### src/rtl/key_pkg.sv
// rtl/key_pkg.sv - shared types and sizing helpers for the key conditioner
// Purpose: per-channel debounce state encoding and counter-width helpers
//   used by key_conditioner and key_debounce_ch.
// Ports: none (package).
package key_pkg;

  typedef enum logic [1:0] {KS_IDLE, KS_ARM, KS_HELD, KS_DISARM} key_state_t;

  // Bits needed to hold values 0..n inclusive (never less than one bit).
  function automatic int cnt_width(input int n);
    return (n < 1) ? 1 : $clog2(n + 1);
  endfunction

  function automatic int max_int(input int a, input int b);
    return (a > b) ? a : b;
  endfunction

endpackage

### src/rtl/key_debounce_ch.sv
// rtl/key_debounce_ch.sv - one push-button channel: synchroniser, debounce FSM, strobes
// Purpose: synchronise one active-low key, accept a new level only after it has
//   been stable long enough, and pulse press/release for one cycle on acceptance.
//   With KEY_REPEAT_EN defined, a held key also emits auto-repeat press pulses.
// Ports:
//   clk            in   clock, rising edge
//   rst            in   asynchronous active-high reset
//   key_n          in   raw key, active-low, asynchronous
//   level          out  debounced level, 1 = pressed
//   press_pulse    out  one-cycle strobe on accepted press (and auto-repeat)
//   release_pulse  out  one-cycle strobe on accepted release
module key_debounce_ch
  import key_pkg::*;
#(
  parameter int DEBOUNCE_CYCLES = 500000
`ifdef KEY_REPEAT_EN
  ,
  parameter int REPEAT_DELAY    = 25000000,
  parameter int REPEAT_PERIOD   = 5000000,
  parameter bit REPEAT_ALLOWED  = 1'b1
`endif
) (
  input  logic clk,
  input  logic rst,
  input  logic key_n,
  output logic level,
  output logic press_pulse,
  output logic release_pulse
);

  localparam int CW = cnt_width(DEBOUNCE_CYCLES);
  localparam logic [CW-1:0] CNT_LAST = CW'(DEBOUNCE_CYCLES - 1);
  localparam logic [CW-1:0] CNT_MAX  = CW'(DEBOUNCE_CYCLES);

  logic sync1, sync2, s;
  key_state_t state, state_nx;
  logic [CW-1:0] cnt, cnt_nx;
  logic accept_press, accept_release, repeat_fire;

  // Synchroniser flops idle at 1 so a reset always looks like "released".
  always_ff @(posedge clk or posedge rst) begin
    if (rst) begin
      sync1 <= 1'b1;
      sync2 <= 1'b1;
    end else begin
      sync1 <= key_n;
      sync2 <= sync1;
    end
  end

  assign s = ~sync2;

  always_comb begin
    state_nx       = state;
    accept_press   = 1'b0;
    accept_release = 1'b0;
    cnt_nx         = cnt;
    case (state)
      KS_IDLE:   if (s) state_nx = KS_ARM;
      KS_ARM: begin
        if (!s) begin
          state_nx = KS_IDLE;
        end else if (cnt == CNT_LAST) begin
          state_nx     = KS_HELD;
          accept_press = 1'b1;
        end
      end
      KS_HELD:   if (!s) state_nx = KS_DISARM;
      KS_DISARM: begin
        if (s) begin
          state_nx = KS_HELD;
        end else if (cnt == CNT_LAST) begin
          state_nx       = KS_IDLE;
          accept_release = 1'b1;
        end
      end
      default:   state_nx = KS_IDLE;
    endcase
    // Counter measures time in the current state; it saturates rather than wrapping.
    if (state_nx != state) cnt_nx = '0;
    else if (cnt != CNT_MAX) cnt_nx = cnt + 1'b1;
  end

  always_ff @(posedge clk or posedge rst) begin
    if (rst) begin
      state         <= KS_IDLE;
      cnt           <= '0;
      press_pulse   <= 1'b0;
      release_pulse <= 1'b0;
    end else begin
      state         <= state_nx;
      cnt           <= cnt_nx;
      press_pulse   <= accept_press | repeat_fire;
      release_pulse <= accept_release;
    end
  end

  assign level = (state == KS_HELD) || (state == KS_DISARM);

`ifdef KEY_REPEAT_EN
  localparam int RW = cnt_width(max_int(REPEAT_DELAY, REPEAT_PERIOD));

  logic [RW-1:0] rpt_cnt;

  // Fires only while staying in HELD; a bounce into DISARM suppresses it.
  assign repeat_fire = REPEAT_ALLOWED && (state == KS_HELD) &&
                       (state_nx == KS_HELD) && (rpt_cnt == '0);

  always_ff @(posedge clk or posedge rst) begin
    if (rst) begin
      rpt_cnt <= '0;
    end else if (accept_press) begin
      rpt_cnt <= RW'(REPEAT_DELAY - 1);
    end else if ((state == KS_DISARM) && (state_nx == KS_HELD)) begin
      rpt_cnt <= RW'(REPEAT_PERIOD - 1);
    end else if (repeat_fire) begin
      rpt_cnt <= RW'(REPEAT_PERIOD - 1);
    end else if ((state == KS_HELD) && (rpt_cnt != '0)) begin
      rpt_cnt <= rpt_cnt - 1'b1;
    end
  end
`else
  assign repeat_fire = 1'b0;
`endif

endmodule

### src/rtl/key_conditioner.sv
// rtl/key_conditioner.sv - N-channel push-button conditioner with stretched system reset
// Purpose: debounce NUM_KEYS active-low keys into clean levels and press/release
//   strobes, and derive sys_reset from the reset input and key RESET_KEY.
//   Optional auto-repeat is enabled by defining KEY_REPEAT_EN.
// Ports:
//   CLOCK_50     in   system clock, rising edge
//   reset        in   asynchronous active-high reset
//   KEY          in   raw keys, active-low, asynchronous
//   key_level    out  debounced levels, 1 = pressed
//   key_press    out  one-cycle press strobes (and auto-repeat)
//   key_release  out  one-cycle release strobes
//   sys_reset    out  active-high reset, deasserts synchronously after stretch
module key_conditioner
  import key_pkg::*;
#(
  parameter int NUM_KEYS        = 4,
  parameter int DEBOUNCE_CYCLES = 500000,
  parameter int RESET_KEY       = 0,
  parameter int RESET_STRETCH   = 16,
  parameter int REPEAT_DELAY    = 25000000,
  parameter int REPEAT_PERIOD   = 5000000
) (
  input  logic                CLOCK_50,
  input  logic                reset,
  input  logic [NUM_KEYS-1:0] KEY,
  output logic [NUM_KEYS-1:0] key_level,
  output logic [NUM_KEYS-1:0] key_press,
  output logic [NUM_KEYS-1:0] key_release,
  output logic                sys_reset
);

  for (genvar i = 0; i < NUM_KEYS; i++) begin : g_ch
    key_debounce_ch #(
      .DEBOUNCE_CYCLES(DEBOUNCE_CYCLES)
`ifdef KEY_REPEAT_EN
      ,
      .REPEAT_DELAY   (REPEAT_DELAY),
      .REPEAT_PERIOD  (REPEAT_PERIOD),
      .REPEAT_ALLOWED (i != RESET_KEY)
`endif
    ) u_ch (
      .clk          (CLOCK_50),
      .rst          (reset),
      .key_n        (KEY[i]),
      .level        (key_level[i]),
      .press_pulse  (key_press[i]),
      .release_pulse(key_release[i])
    );
  end

  localparam int SW = cnt_width(RESET_STRETCH);

  logic [SW-1:0] stretch_cnt;

  // Reloaded while any source is active, so the stretch restarts on each clear.
  always_ff @(posedge CLOCK_50 or posedge reset) begin
    if (reset) begin
      stretch_cnt <= SW'(RESET_STRETCH);
    end else if (key_level[RESET_KEY]) begin
      stretch_cnt <= SW'(RESET_STRETCH);
    end else if (stretch_cnt != '0) begin
      stretch_cnt <= stretch_cnt - 1'b1;
    end
  end

  assign sys_reset = key_level[RESET_KEY] | (stretch_cnt != '0);

endmodule

### config.mk
export PLATFORM = asap7
export DESIGN_NAME = key_conditioner
export DESIGN_NICKNAME = d
export VERILOG_FILES = /design/src/rtl/key_pkg.sv /design/src/rtl/key_debounce_ch.sv /design/src/rtl/key_conditioner.sv
export SDC_FILE = /design/constraint.sdc
export NUM_CORES = 1
export LEC_CHECK = 0
export ABC_AREA = 1
export BUFFER_PORTS_ARGS = -buffer_cell BUFx3_ASAP7_75t_R
export CORE_AREA = 1 1 19.9 12.6
export CORNER = WC
export DETAILED_ROUTE_END_ITERATION = 16
export DIE_AREA = 0 0 20.9 13.6
export GPL_TIMING_DRIVEN = 0
export PLACE_DENSITY_LB_ADDON = 0.15
export RECOVER_POWER = 25
export SLEW_MARGIN = 20
export SYNTH_ARGS = -nofsm -noshare
export SYNTH_HDL_FRONTEND = slang
export SYNTH_SLANG_ARGS = --single-unit
### constraint.sdc
# times in ps, capacitances in fF
create_clock -name CLOCK_50 -period 700 [get_ports CLOCK_50]
set_input_delay 35 -clock CLOCK_50 [delete_from_list [all_inputs] [get_ports CLOCK_50]]
set_output_delay 35 -clock CLOCK_50 [all_outputs]
set_load 2 [all_outputs]
=== After elaboration in Yosys (flattened, before gate mapping) ===
Cells that the tools add are included.

* Register bits after elaboration: 105
* Input bits: 6
* Output and inout bits: 13

* Add/subtract/negate cells: 5
* Eq/ne operators: 24
* Muxes and demuxes: 58
* Bitwise operators: 1
* Reduce and logical (&&, ||, !) cells: 14

{| class="wikitable"
|+ Operators with widths
! cell !! count
|-
| $mux 19 || 8
|-
| $add 19x1->19 const B || 4
|-
| $eq 19x19->1 const B || 4
|-
| $ne 19x19->1 const B || 4
|-
| $mux 2 || 24
|-
| $pmux 2 s4 || 4
|-
| $mux 1 || 20
|-
| $eq 2x2->1 const B || 8
|-
| $mux 5 || 2
|-
| $reduce_bool 2->1 || 5
|-
| $eq 2x1->1 const B || 4
|-
| $logic_not 2->1 || 4
|-
| $ne 2x2->1 || 4
|-
| $reduce_bool 5->1 || 1
|-
| $sub 5x1->5 const B || 1
|-
| $logic_or 1x1->1 || 4
|-
| $or 1x1->1 || 1
|}

=== Depth between registers and ports, before layout ===
Gate-level depths: netlist (run 1).

* Word-level depth: 6
* Gate-level depth with buffers: 8
* Gate-level depth less buffers: 7

=== Hierarchy ===
A second synthesis (run 1) with hierarchy kept.

* Cells, all modules: 668
* Area, all modules: 96.272 sq um

{| class="wikitable"
|+ By module, submodules not included
! module !! instances !! cells an instance !! area an instance (sq um) !! seq. area each (sq um)
|-
| key_debounce_ch at g_ch[0].u_ch ... || 3 || 158 || 22.818 || 9.477
|-
| key_debounce_ch at g_ch[3].u_ch || 1 || 166 || 23.634 || 9.477
|-
| key_conditioner || 1 || 28 || 4.184 || 1.895
|}

=== Least setup slack after synthesis (run 1) ===
Ideal clock, no wire load.

* Kind: reg2reg
* Start: register g_ch[2].u_ch.cnt[0]
* End: register g_ch[2].u_ch.cnt[10]
* Arrival: 392.9 ps
* Data required time: 662.2 ps
* Setup slack: 269.3 ps
* Stages on the path, launching flop included: 7
* Buffers on the path: 0
* Clock period less this slack: 430.7 ps
* Path through: DFFASRHQNx1 > NOR2x2 > NAND2x2 > NOR2x1 > NAND2x1 > XNOR2x2 > NOR2x1

* Word-level cells in the longest chain between the ends: 6
* Elaborated cells on any way between the ends: 12
* Classes of those cells: 1 x add/sub; 3 x eq/ne; 7 x mux; 1 x reduce/logical

{| class="wikitable"
|+ RTL lines
! what !! RTL line !! text
|-
| start: declaration || key_debounce_ch.sv:37 || <nowiki>logic [CW-1:0] cnt, cnt_nx;</nowiki>
|-
| start signal: assignment || key_debounce_ch.sv:92 || <nowiki>cnt <= cnt_nx;</nowiki>
|-
| $eq 19x19->1 || key_debounce_ch.sv:63, key_debounce_ch.sv:72 ||
|-
| $mux 2, on equally long branches || key_debounce_ch.sv:72, key_debounce_ch.sv:63 ||
|-
| $mux 2, on equally long branches || key_debounce_ch.sv:70, key_debounce_ch.sv:61 ||
|-
| $pmux 2 s4 || key_debounce_ch.sv:58 || <nowiki>case (state)</nowiki>
|-
| $ne 2x2->1 || key_debounce_ch.sv:80 || <nowiki>if (state_nx != state) cnt_nx = '0;</nowiki>
|-
| $mux 19 / $reduce_bool 2->1 (equally long branches) || -- ||
|}

Several ways; a longest one is shown, not always the timed one. The select of a mux whose other input is x is not followed.
A chain may end at the register's enable or synchronous reset.

=== Final worst setup path (run 1) ===
Ends and elaborated chain as after synthesis.

==> results of run 1 <==
==> cells in the mapped netlist (all sizes together), types with 20 or more instances <==
library cell    n
AND2           29
AND3           24
AOI21          21
BUF            20
DFFASRHQN     105
INV            93
NAND2          90
NAND3          32
NOR2          142
NOR3           27
OAI21          22
XOR2           29
==> state kept, by name, summed over array words and instances, names as in the netlist <==
signal                   cells
g_ch.u_ch.sync1              4
stretch_cnt                  5
g_ch.u_ch.sync2              4
g_ch.u_ch.state              8
g_ch.u_ch.cnt               76
g_ch.u_ch.press_pulse        4
g_ch.u_ch.release_pulse      4
==> per-layer routing <==
metal,global-route usage [%],wire [um],up-vias
M1,-,-,2296
M6,0,0,0
M4,1.88,81,21
M2,18.7,767,3347
M7,0,0,-
M3,12.7,693,184
M5,1.50,22,0
==> per-stage QoR <==
| step | cells | utilization [%] | TNS [ps] |
|---|---|---|---|
| 2_1_floorplan | 780 | - | 0 |
| 3_3_place_gp | 882 | 48.6 | -5109 |
| 3_5_place_dp | 886 | 49.2 | 0 |
| 4_1_cts | 918 | 50.6 | 0 |
| 5_1_grt | 920 | 50.4 | 0 |
| 6_report | 920 | 50.4 | 0 |
==> tightest hold or removal path, delay by kind of cell <==
kind     cells  cell delay, ps
buf+inv      5             126
==> where the power goes <==
group          internal, uW  leakage [uW]  total [uW]  switching [uW]
Clock                  25.4        0.0261        73.8            48.3
Combinational          10.7         0.787        30.2            18.7
Sequential             84.8         0.200        88.7            3.69
==> logic make-up after synthesis <==
logic type                count (synthesis)
and+or+nand+nor                         360
buffers and inverters                   113
DFF                                     105
AOI/OAI and AO/OA                        58
xor gates and xnor gates                 39
other                                     1
==> final timing paths <==
kind,start,to
setup / recovery,g_ch[2].u_ch.cnt[0],g_ch[2].u_ch.cnt[10]
hold reg to reg,g_ch[1].u_ch.sync1,g_ch[1].u_ch.sync2
hold / removal,KEY[0],g_ch[0].u_ch.sync1
setup reg to reg,g_ch[2].u_ch.cnt[0],g_ch[2].u_ch.cnt[10]
max in group asynchronous,reset,g_ch[0].u_ch.sync1
min in group asynchronous,reset,g_ch[2].u_ch.state[0]
==> cell type report <==
class                   instances  area (um2)  area share, %
plain buffers                  20        2.03           1.88
clock buffers                  10        1.09           1.02
multi-input cells             457        49.5           45.9
clock inverters                 5       0.685          0.637
flip-flops and latches        105        39.8           37.0
repair buffers                 41        3.48           3.24
well taps                      84        2.45           2.28
tie cells                     105        4.59           4.27
inverters                      93        4.07           3.78
==> what timing repair did <==
item / CTS / global route
hold buffers: 17 / 2
endpoints found under the hold margin: 79 / 2
setup endpoints to repair: 0 / 0
==> impl_metrics.py, run 1 <==
metrics = {
    "placed_design": {
        "routabilityCongestion": 0.539,
        "hpwl_um": 1190,
        "pre_cts_slack_ps": 228,
        "io_buffers": 18,
        "place_area_um2": 105,
    },
    "yosys": {
        "synth_seq_cells": 105,
        "yosys.area_share.adder_pct": 0,
        "synth_ff_type": "DFFASRHQNx1",
        "synth_cells": 676,
        "synth_seq_area_share_pct": 41.7,
        "netlist_area_um2": 95.4,
        "yosysTopAreaCell": "DFFASRHQNx1",
        "synth_compound_gate_area_share_pct": 6.89,
        "yosys-top-cells-area": "DFFASRHQNx1, NOR2x1, NAND2x1",
        "avgSynthCellArea_um2": 0.141,
        "netlist.area_leader.share_pct": 41.7,
        "synth_comb_area_leader": "simple AND/OR/NAND/NOR gates",
        "synth_xor_area_share_pct": 6.56,
        "synth.distinct_cells": 27,
        "synthSimpleGateAreaFrac_pct": 38.4,
        "async_reset_ff_share_pct": 100,
        "yosys_warnings": 1,
    },
    "routing": {
        "drtAntennaViolNets": 0,
        "viasPerCell": 6.36,
        "drt_iter0_markers": 106,
        "routed_wl_um": 1560,
        "vias": 5848,
        "dr.pass1.iters": 3,
        "wl_per_cell_um": 1.70,
        "drc": 0,
    },
    "critical_path": {
        "slowest_stage": "DFFASRHQNx1",
        "critical_path.max_fanout": 9,
        "critPathBufInv": 0,
        "cp-start-kind": "flop",
        "arrival_ps": 550,
        "critPathMaxStageDelay_ps": 121,
        "worst_r2r_path_depth": 6,
        "crit_type": "flop to flop",
        "r2r_slack_ps": 220,
        "worstPathRequired_ps": 770,
        "path_delay_family": "simple AND/OR/NAND/NOR gates",
        "crit_top_cell": "NOR2x1",
        "crit_cells": 6,
        "path_cells": "NOR2x2, NAND2x2, NOR2x1, NAND2x1, XNOR2x2, NOR2x1",
        "end_kind": "flop",
    },
    "clock_network": {
        "path_clk_slew_ps": 45,
        "clock-sinks": 105,
        "cts_setup_buffers": 0,
        "cts_buffers": 9,
        "cts_tree": "built",
        "cts_resized": 0,
        "cts-htree-levels": 3,
        "clock-root-buffer": "BUFx4",
        "clockBufferDepth": 2,
        "insertion_delay_ps": 102,
    },
    "floorplan": {
        "pin_count": 19,
        "die_area_um2": 284,
        "die_h_um": 13.6,
        "die_w_um": 20.9,
        "core_area_um2": 214,
        "initial_utilization_pct": 44.6,
        "rows": 42,
    },
    "power_and_ir_drop": {
        "power.total_uw": 193,
        "ir_drop_mv": 0.836,
        "leakagePower_uw": 1.01,
        "cellPowerDensity_nw_per_um2": 1790,
    },
    "timing": {
        "worst_slew_pin_slew_ps": 211,
        "relSlewSlack_pct": 34.2,
        "fin_crit_ps": 480,
        "fin_worst_skew_ps": 8.11,
        "fmaxAchievable_mhz": 2080,
        "rsz0062_at_grt": "no",
        "setup_slack_ps": 220,
        "finalSetupViolCount": 0,
        "hold_viol_final": 0,
        "fin_hold_ws_ps": 30.9,
        "finalCritPeriodShare_pct": 68.6,
        "drv_slew": 0,
    },
    "cells_and_area": {
        "post-route-cell-area_um2": 108,
        "n_fill_cell": 1127,
        "syn_to_final_growth_pct": 12.9,
        "n_antenna_cell": 0,
        "fin_nets": 838,
        "final_cell_mix": "NOR2x1, DFFASRHQNx1, TIEHIx1, INVx1, NAND2x1",
        "final_common_cell": "NOR2x1",
        "drive_gt1_share_pct": 19.6,
    },
    "global_route": {
        "grt_pass1_vias": 5404,
        "grt_pass1_wl_um": 2590,
        "track_usage_pct": 7.08,
        "grt_max_degree": 31,
        "grt_overflow": 0,
    },
    "run": {
        "max-cap-violations": 0,
    },
    "outcome": {
        "status": "completed",
    },
    "min_path": {
        "whs_path_depth": 5,
        "hp-class": "primary input to flop",
    },
}
(Power assumes the default switching activity.)
==> run 2: changes to the inputs <==
==> constraint.sdc (replaced) <==
# times in ps, capacitances in fF
create_clock -name CLOCK_50 -period 500 [get_ports CLOCK_50]
set_input_delay 25 -clock CLOCK_50 [delete_from_list [all_inputs] [get_ports CLOCK_50]]
set_output_delay 25 -clock CLOCK_50 [all_outputs]
set_load 2 [all_outputs]
==> impl_metrics.py, run 2 (synthesis results as in run 1) <==
metrics = {
    "outcome": {
        "status": "completed",
    },
    "cells_and_area": {
        "n_antenna_cell": 0,
        "largest_register_ffs": 76,
        "final_common_cell": "NOR2x1",
        "drive_gt1_share_pct": 19.8,
        "reg.largest.list": "g_ch.u_ch.cnt (76), g_ch.u_ch.state (8), stretch_cnt (5)",
        "fin_nets": 838,
        "regMostFlops": "g_ch.u_ch.cnt",
        "post-route-util_pct": 50.7,
        "syn_to_final_growth_pct": 13.6,
        "final_cell_mix": "NOR2x1, DFFASRHQNx1, TIEHIx1, INVx1, NAND2x1",
    },
    "timing": {
        "rsz0062_at_grt": "no",
        "drv_slew": 0,
        "hold_viol_final": 0,
        "fmaxAchievable_mhz": 2090,
        "fin_hold_ws_ps": 17.9,
        "fin_worst_skew_ps": 8.83,
        "finalCritPeriodShare_pct": 95.6,
        "relSlewSlack_pct": 25.8,
        "worst_slew_pin_slew_ps": 237,
        "fin_crit_ps": 478,
        "finalSetupViolCount": 0,
        "tns_ps": 0,
        "setup_slack_ps": 22.2,
    },
    "clock_network": {
        "cts_tree": "built",
        "cts_buffers": 9,
        "clock-root-buffer": "BUFx4",
        "insertion_delay_ps": 103,
        "path_clk_slew_ps": 51,
        "clock-sinks": 105,
        "clockBufferDepth": 2,
        "cts-htree-levels": 3,
    },
    "routing": {
        "viasPerCell": 6.35,
        "wl_per_cell_um": 1.73,
        "dr.pass1.iters": 4,
        "vias": 5847,
        "drtAntennaViolNets": 0,
        "drc": 0,
        "routed_wl_um": 1590,
        "drt_iter0_markers": 129,
    },
    "power_and_ir_drop": {
        "ir_drop_mv": 1.46,
        "leakagePower_uw": 1.02,
        "cellPowerDensity_nw_per_um2": 2590,
    },
    "placed_design": {
        "pre_cts_slack_ps": 28.5,
        "routabilityCongestion": 0.525,
        "hpwl_um": 1200,
        "io_buffers": 18,
    },
    "critical_path": {
        "worstPathRequired_ps": 574,
        "end_kind": "flop",
        "cp-start-kind": "flop",
        "crit_type": "flop to flop",
        "arrival_ps": 552,
        "critical_path.max_fanout": 10,
    },
    "global_route": {
        "grt_max_degree": 33,
        "grt_pass1_vias": 5366,
        "grt_overflow": 0,
        "track_usage_pct": 7.27,
        "grt_pass1_wl_um": 2670,
    },
    "min_path": {
        "hp-class": "primary input to flop",
    },
    "floorplan": {
        "die_w_um": 20.9,
        "core_area_um2": 214,
        "initial_utilization_pct": 44.6,
        "die_area_um2": 284,
        "pin_count": 19,
        "rows": 42,
        "die_h_um": 13.6,
    },
    "run": {
        "max-cap-violations": 0,
    },
}
-- run 2: changes by cell type in the layout (fill, tap and decap cells not counted) --
| cell | before | now |
|---|---|---|
| BUFx10 | 0 | 1 |
| INVx6 | 0 | 1 |
| BUFx3 | 17 | 13 |
| NOR2x1 | 134 | 133 |
| INVx4 | 3 | 1 |
| NOR2x2 | 8 | 9 |
| BUFx8 | 1 | 0 |
| CKINVDCx6p67 | 0 | 2 |
| BUFx2 | 36 | 40 |
-- run 2: through the flow --
step                      instance area [um2]  total power (uW)  cells
after floorplan                           100               162    780
after global placement                    104               167    882
after detailed placement                  105               169    885
after CTS                                 109               285    921
after global routing                      108               292    921
final                                     108               280    921
-- run 2: final timing paths --
| kind | cells past startpoint | end | from | slack [ps] |
|---|---|---|---|---|
| worst max-delay path | 7 | g_ch[2].u_ch.cnt[6] | g_ch[2].u_ch.cnt[0] | 22 |
| worst min-delay path | 5 | g_ch[0].u_ch.sync1 | KEY[0] | 18 |
| worst max register to register | 7 | g_ch[2].u_ch.cnt[6] | g_ch[2].u_ch.cnt[0] | 22 |
| worst min register to register | 1 | g_ch[1].u_ch.sync2 | g_ch[1].u_ch.sync1 | 63 |
| max in group asynchronous | 7 | g_ch[3].u_ch.sync2 | reset | 239 |
| min in group asynchronous | 6 | g_ch[2].u_ch.cnt[5] | reset | 64 |
-- run 2: final cells by class --
cell class	count	area (um2)
multi-input cells	457	49.5
repair buffers	41	3.43
plain buffers	20	2.03
clock buffers	10	1.12
clock inverters	6	1.33
well taps	84	2.45
inverters	93	4.07
tie cells	105	4.59
fillers	1129	105
flip-flops and latches	105	39.8
-- run 2: report_power, final --
part	internal, uW	switching (uW)
sequential	119	5.22
clock	39.9	74.2
combinational	14.9	26.4
total	173	106
-- run 2: critical path, stage by stage (launching register included) --
cell and delay, ps:
DFFASRHQNx1 123, NOR2x2 56, NAND2x2 62, NOR2x2 30, NAND2x1 31, OAI21x1 62
BUFx12f 57, NOR3x1 20
-- run 2: metal layers --
metal	global-route usage (%)	part of all wire (%)	vias to the layer above	wire (um)
M4	2.11	6.4	25	102
M5	1.26	1.3	0	20
M3	12.9	44	220	702
M2	19.5	48	3305	762
M1	-	-	2297	-
M6	0	0	0	0
M7	0	0	-	0
-- run 2: what timing repair did --
item | CTS | global route
hold buffers | 20 | 0
setup buffers | 0 | 0
endpoints found under the hold margin | 79 | 0
setup endpoints to repair | 0 | 1
resized for setup | 0 | 1
==> run 3: changes to the inputs <==
--- a/config.mk
+++ b/config.mk
@@ -5,12 +5,12 @@
 export SDC_FILE = /design/constraint.sdc
 export NUM_CORES = 1
 export LEC_CHECK = 0
-export ABC_AREA = 1
 export BUFFER_PORTS_ARGS = -buffer_cell BUFx3_ASAP7_75t_R
-export CORE_AREA = 1 1 19.9 12.6
+export CORE_AREA = 1 1 17.7 11.3
 export CORNER = WC
 export DETAILED_ROUTE_END_ITERATION = 16
-export DIE_AREA = 0 0 20.9 13.6
+export DIE_AREA = 0 0 18.7 12.3
+export GPL_ROUTABILITY_DRIVEN = 0
 export GPL_TIMING_DRIVEN = 0
 export PLACE_DENSITY_LB_ADDON = 0.15
 export RECOVER_POWER = 25
==> impl_metrics.py, run 3 <==
metrics = {
    "cells_and_area": {
        "post-route-cell-area_um2": 88.1,
        "drive_gt1_share_pct": 30.0,
        "regMostFlops": "g_ch.u_ch.cnt",
        "largest_register_ffs": 76,
        "final_cell_mix": "DFFASRHQNx1, TIEHIx1, BUFx2, AND3x1, INVx1",
        "n_fill_cell": 860,
        "syn_to_final_growth_pct": 19.1,
        "fin_nets": 671,
        "seq_area_um2": 39.8,
        "multi_input_area_um2": 29.5,
        "n_antenna_cell": 0,
        "reg.largest.list": "g_ch.u_ch.cnt (76), g_ch.u_ch.state (8), stretch_cnt (5)",
    },
    "yosys": {
        "async_reset_ff_share_pct": 100,
        "yosys-top-cells-area": "DFFASRHQNx1, AND3x1, NAND2x1",
        "yosysTopAreaCell": "DFFASRHQNx1",
        "yosys_warnings": 1,
        "avgSynthCellArea_um2": 0.156,
        "synth.top_cells.by_count": "DFFASRHQNx1, AND3x1, INVx1, NAND2x1, OR3x1",
        "synth_ff_type": "DFFASRHQNx1",
        "netlist_area_um2": 74.0,
        "netlist.area_leader.share_pct": 53.8,
        "synth_seq_cells": 105,
        "synth.most_common_cell": "DFFASRHQNx1",
        "synth.distinct_cells": 28,
        "synth_cells": 473,
        "synth_seq_area_share_pct": 53.8,
    },
    "power_and_ir_drop": {
        "ir_drop_mv": 2.75,
        "leakagePower_uw": 0.919,
        "cellPowerDensity_nw_per_um2": 2960,
        "power.total_uw": 261,
    },
    "clock_network": {
        "clock-root-buffer": "BUFx4",
        "cts_tree": "built",
        "path_clk_slew_ps": 47,
        "cts_buffers": 9,
        "insertion_delay_ps": 98,
        "clockBufferDepth": 2,
        "cts-htree-levels": 3,
        "clock-sinks": 105,
    },
    "routing": {
        "drtAntennaViolNets": 0,
        "drt_iter0_markers": 141,
        "routed_wl_um": 1180,
        "viasPerCell": 6.42,
        "drc": 0,
        "dr.pass1.iters": 3,
        "wl_per_cell_um": 1.59,
        "vias": 4774,
    },
    "timing": {
        "relSlewSlack_pct": 4.34,
        "worst_slew_pin_slew_ps": 306,
        "setup_slack_ps": 7.63,
        "finalCritPeriodShare_pct": 98.5,
        "fin_worst_skew_ps": 8.54,
        "hold_viol_final": 0,
        "drv_slew": 0,
        "finalSetupViolCount": 0,
        "fmaxAchievable_mhz": 2030,
        "tns_ps": 0,
        "fin_crit_ps": 492,
    },
    "placed_design": {
        "pre_cts_slack_ps": -21.0,
        "io_buffers": 18,
        "place_area_um2": 83.1,
        "hpwl_um": 784,
    },
    "floorplan": {
        "die_h_um": 12.3,
        "die_w_um": 18.7,
        "core_area_um2": 166,
        "initial_utilization_pct": 44.5,
        "die_area_um2": 230,
        "pin_count": 19,
        "rows": 37,
    },
    "min_path": {
        "hp-class": "primary input to flop",
    },
    "run": {
        "max-cap-violations": 0,
    },
    "critical_path": {
        "critPathMaxStageDelay_ps": 107,
        "r2r_slack_ps": 8,
        "cp-start-kind": "flop",
        "slowest_stage": "DFFASRHQNx1",
        "crit_type": "flop to flop",
        "path_cells": "OR5x1, BUFx3, OR3x1, OR4x1, XOR2x2, AND2x2",
        "end_kind": "flop",
        "critical_path.max_fanout": 8,
        "arrival_ps": 562,
        "worstPathRequired_ps": 570,
    },
    "global_route": {
        "grt_pass1_vias": 4278,
        "grt_pass1_wl_um": 1950,
        "track_usage_pct": 6.42,
        "grt_max_degree": 46,
        "grt_overflow": 0,
    },
    "outcome": {
        "status": "completed",
    },
}
run 3: cell types whose count changed in the layout (fill, tap and decap cells not counted), sizes merged, moves of 26 or more:
cell	previous run	this run
AND3	24	72
BUF	71	120
INV	96	53
NAND2	90	39
NAND3	32	0
NOR2	142	7
NOR3	27	1
OR3	1	34
run 3: worst paths after layout:
kind / startpoint / to / cells after the start
worst max register to register: g_ch[0].u_ch.cnt[4] / g_ch[0].u_ch.cnt[15] / 6
max in group asynchronous: reset / g_ch[1].u_ch.sync1 / 5
worst min register to register: g_ch[1].u_ch.sync1 / g_ch[1].u_ch.sync2 / 1
worst min-delay path: KEY[2] / g_ch[2].u_ch.sync1 / 5
worst max-delay path: g_ch[0].u_ch.cnt[4] / g_ch[0].u_ch.cnt[15] / 6
min in group asynchronous: reset / g_ch[3].u_ch.cnt[8] / 5
run 3: power breakdown:
part	internal (uW)	switching, uW	total [uW]
Clock	36.9	63.5	100
Sequential	120	3.51	123
Combinational	16.2	20.4	37.3
run 3: cell families after synthesis:
| kind of cell | share of synthesized area [%] |
|---|---|
| and+or+nand+nor | 27.1 |
| buffers and inverters | 6.34 |
| xor gates and xnor gates | 7.15 |
| DFF | 53.8 |
| other | 0.0591 |
| AOI/OAI and AO/OA | 5.60 |
run 3: layout make-up:
class                           instances  area share, %
Buffer                                 29           2.70
Clock buffer                           12           1.41
Clock inverter                          4          0.381
Inverter                               49           2.43
Multi-Input combinational cell        287           33.4
Sequential cell                       105           45.2
Tap cell                               74           2.45
Tie cell                              105           5.21
Timing Repair Buffer                   79           6.82
run 3: per-stage QoR:
stage	util, %	cells	hold slack, ps
final	53.0	744	21.6
after global routing	53.0	744	15.3
after CTS	52.4	719	7.17
after detailed placement	50.0	671	29.7
after global placement	49.5	669	29.6
after floorplan	-	577	6.14
run 3: timing repair:
item,CTS,global route
hold buffers,19,0
pin swaps,1,7
endpoints found under the hold margin,109,0
endpoints found under the setup margin,9,29
resized for setup,0,4
setup buffers,13,27
run 3: metal layers:
layer / routed length [um] / GRT usage [%] / up-vias / part of all wire, %
M7: 0 / 0 / - / 0
M6: 0 / 0 / 0 / 0
M5: 15 / 1.18 / 0 / 1.3
M4: 75 / 2.41 / 17 / 6.3
M3: 556 / 11.8 / 169 / 47
M2: 536 / 16.3 / 2735 / 45
M1: - / - / 1853 / -
run 3: worst max-delay path: cells and delay by family, from the launching register on:
kind / cells / cell delay, ps
xor gates and xnor gates: 1 / 54
buffers and inverters: 1 / 40
DFF: 1 / 107
and+or+nand+nor: 4 / 261
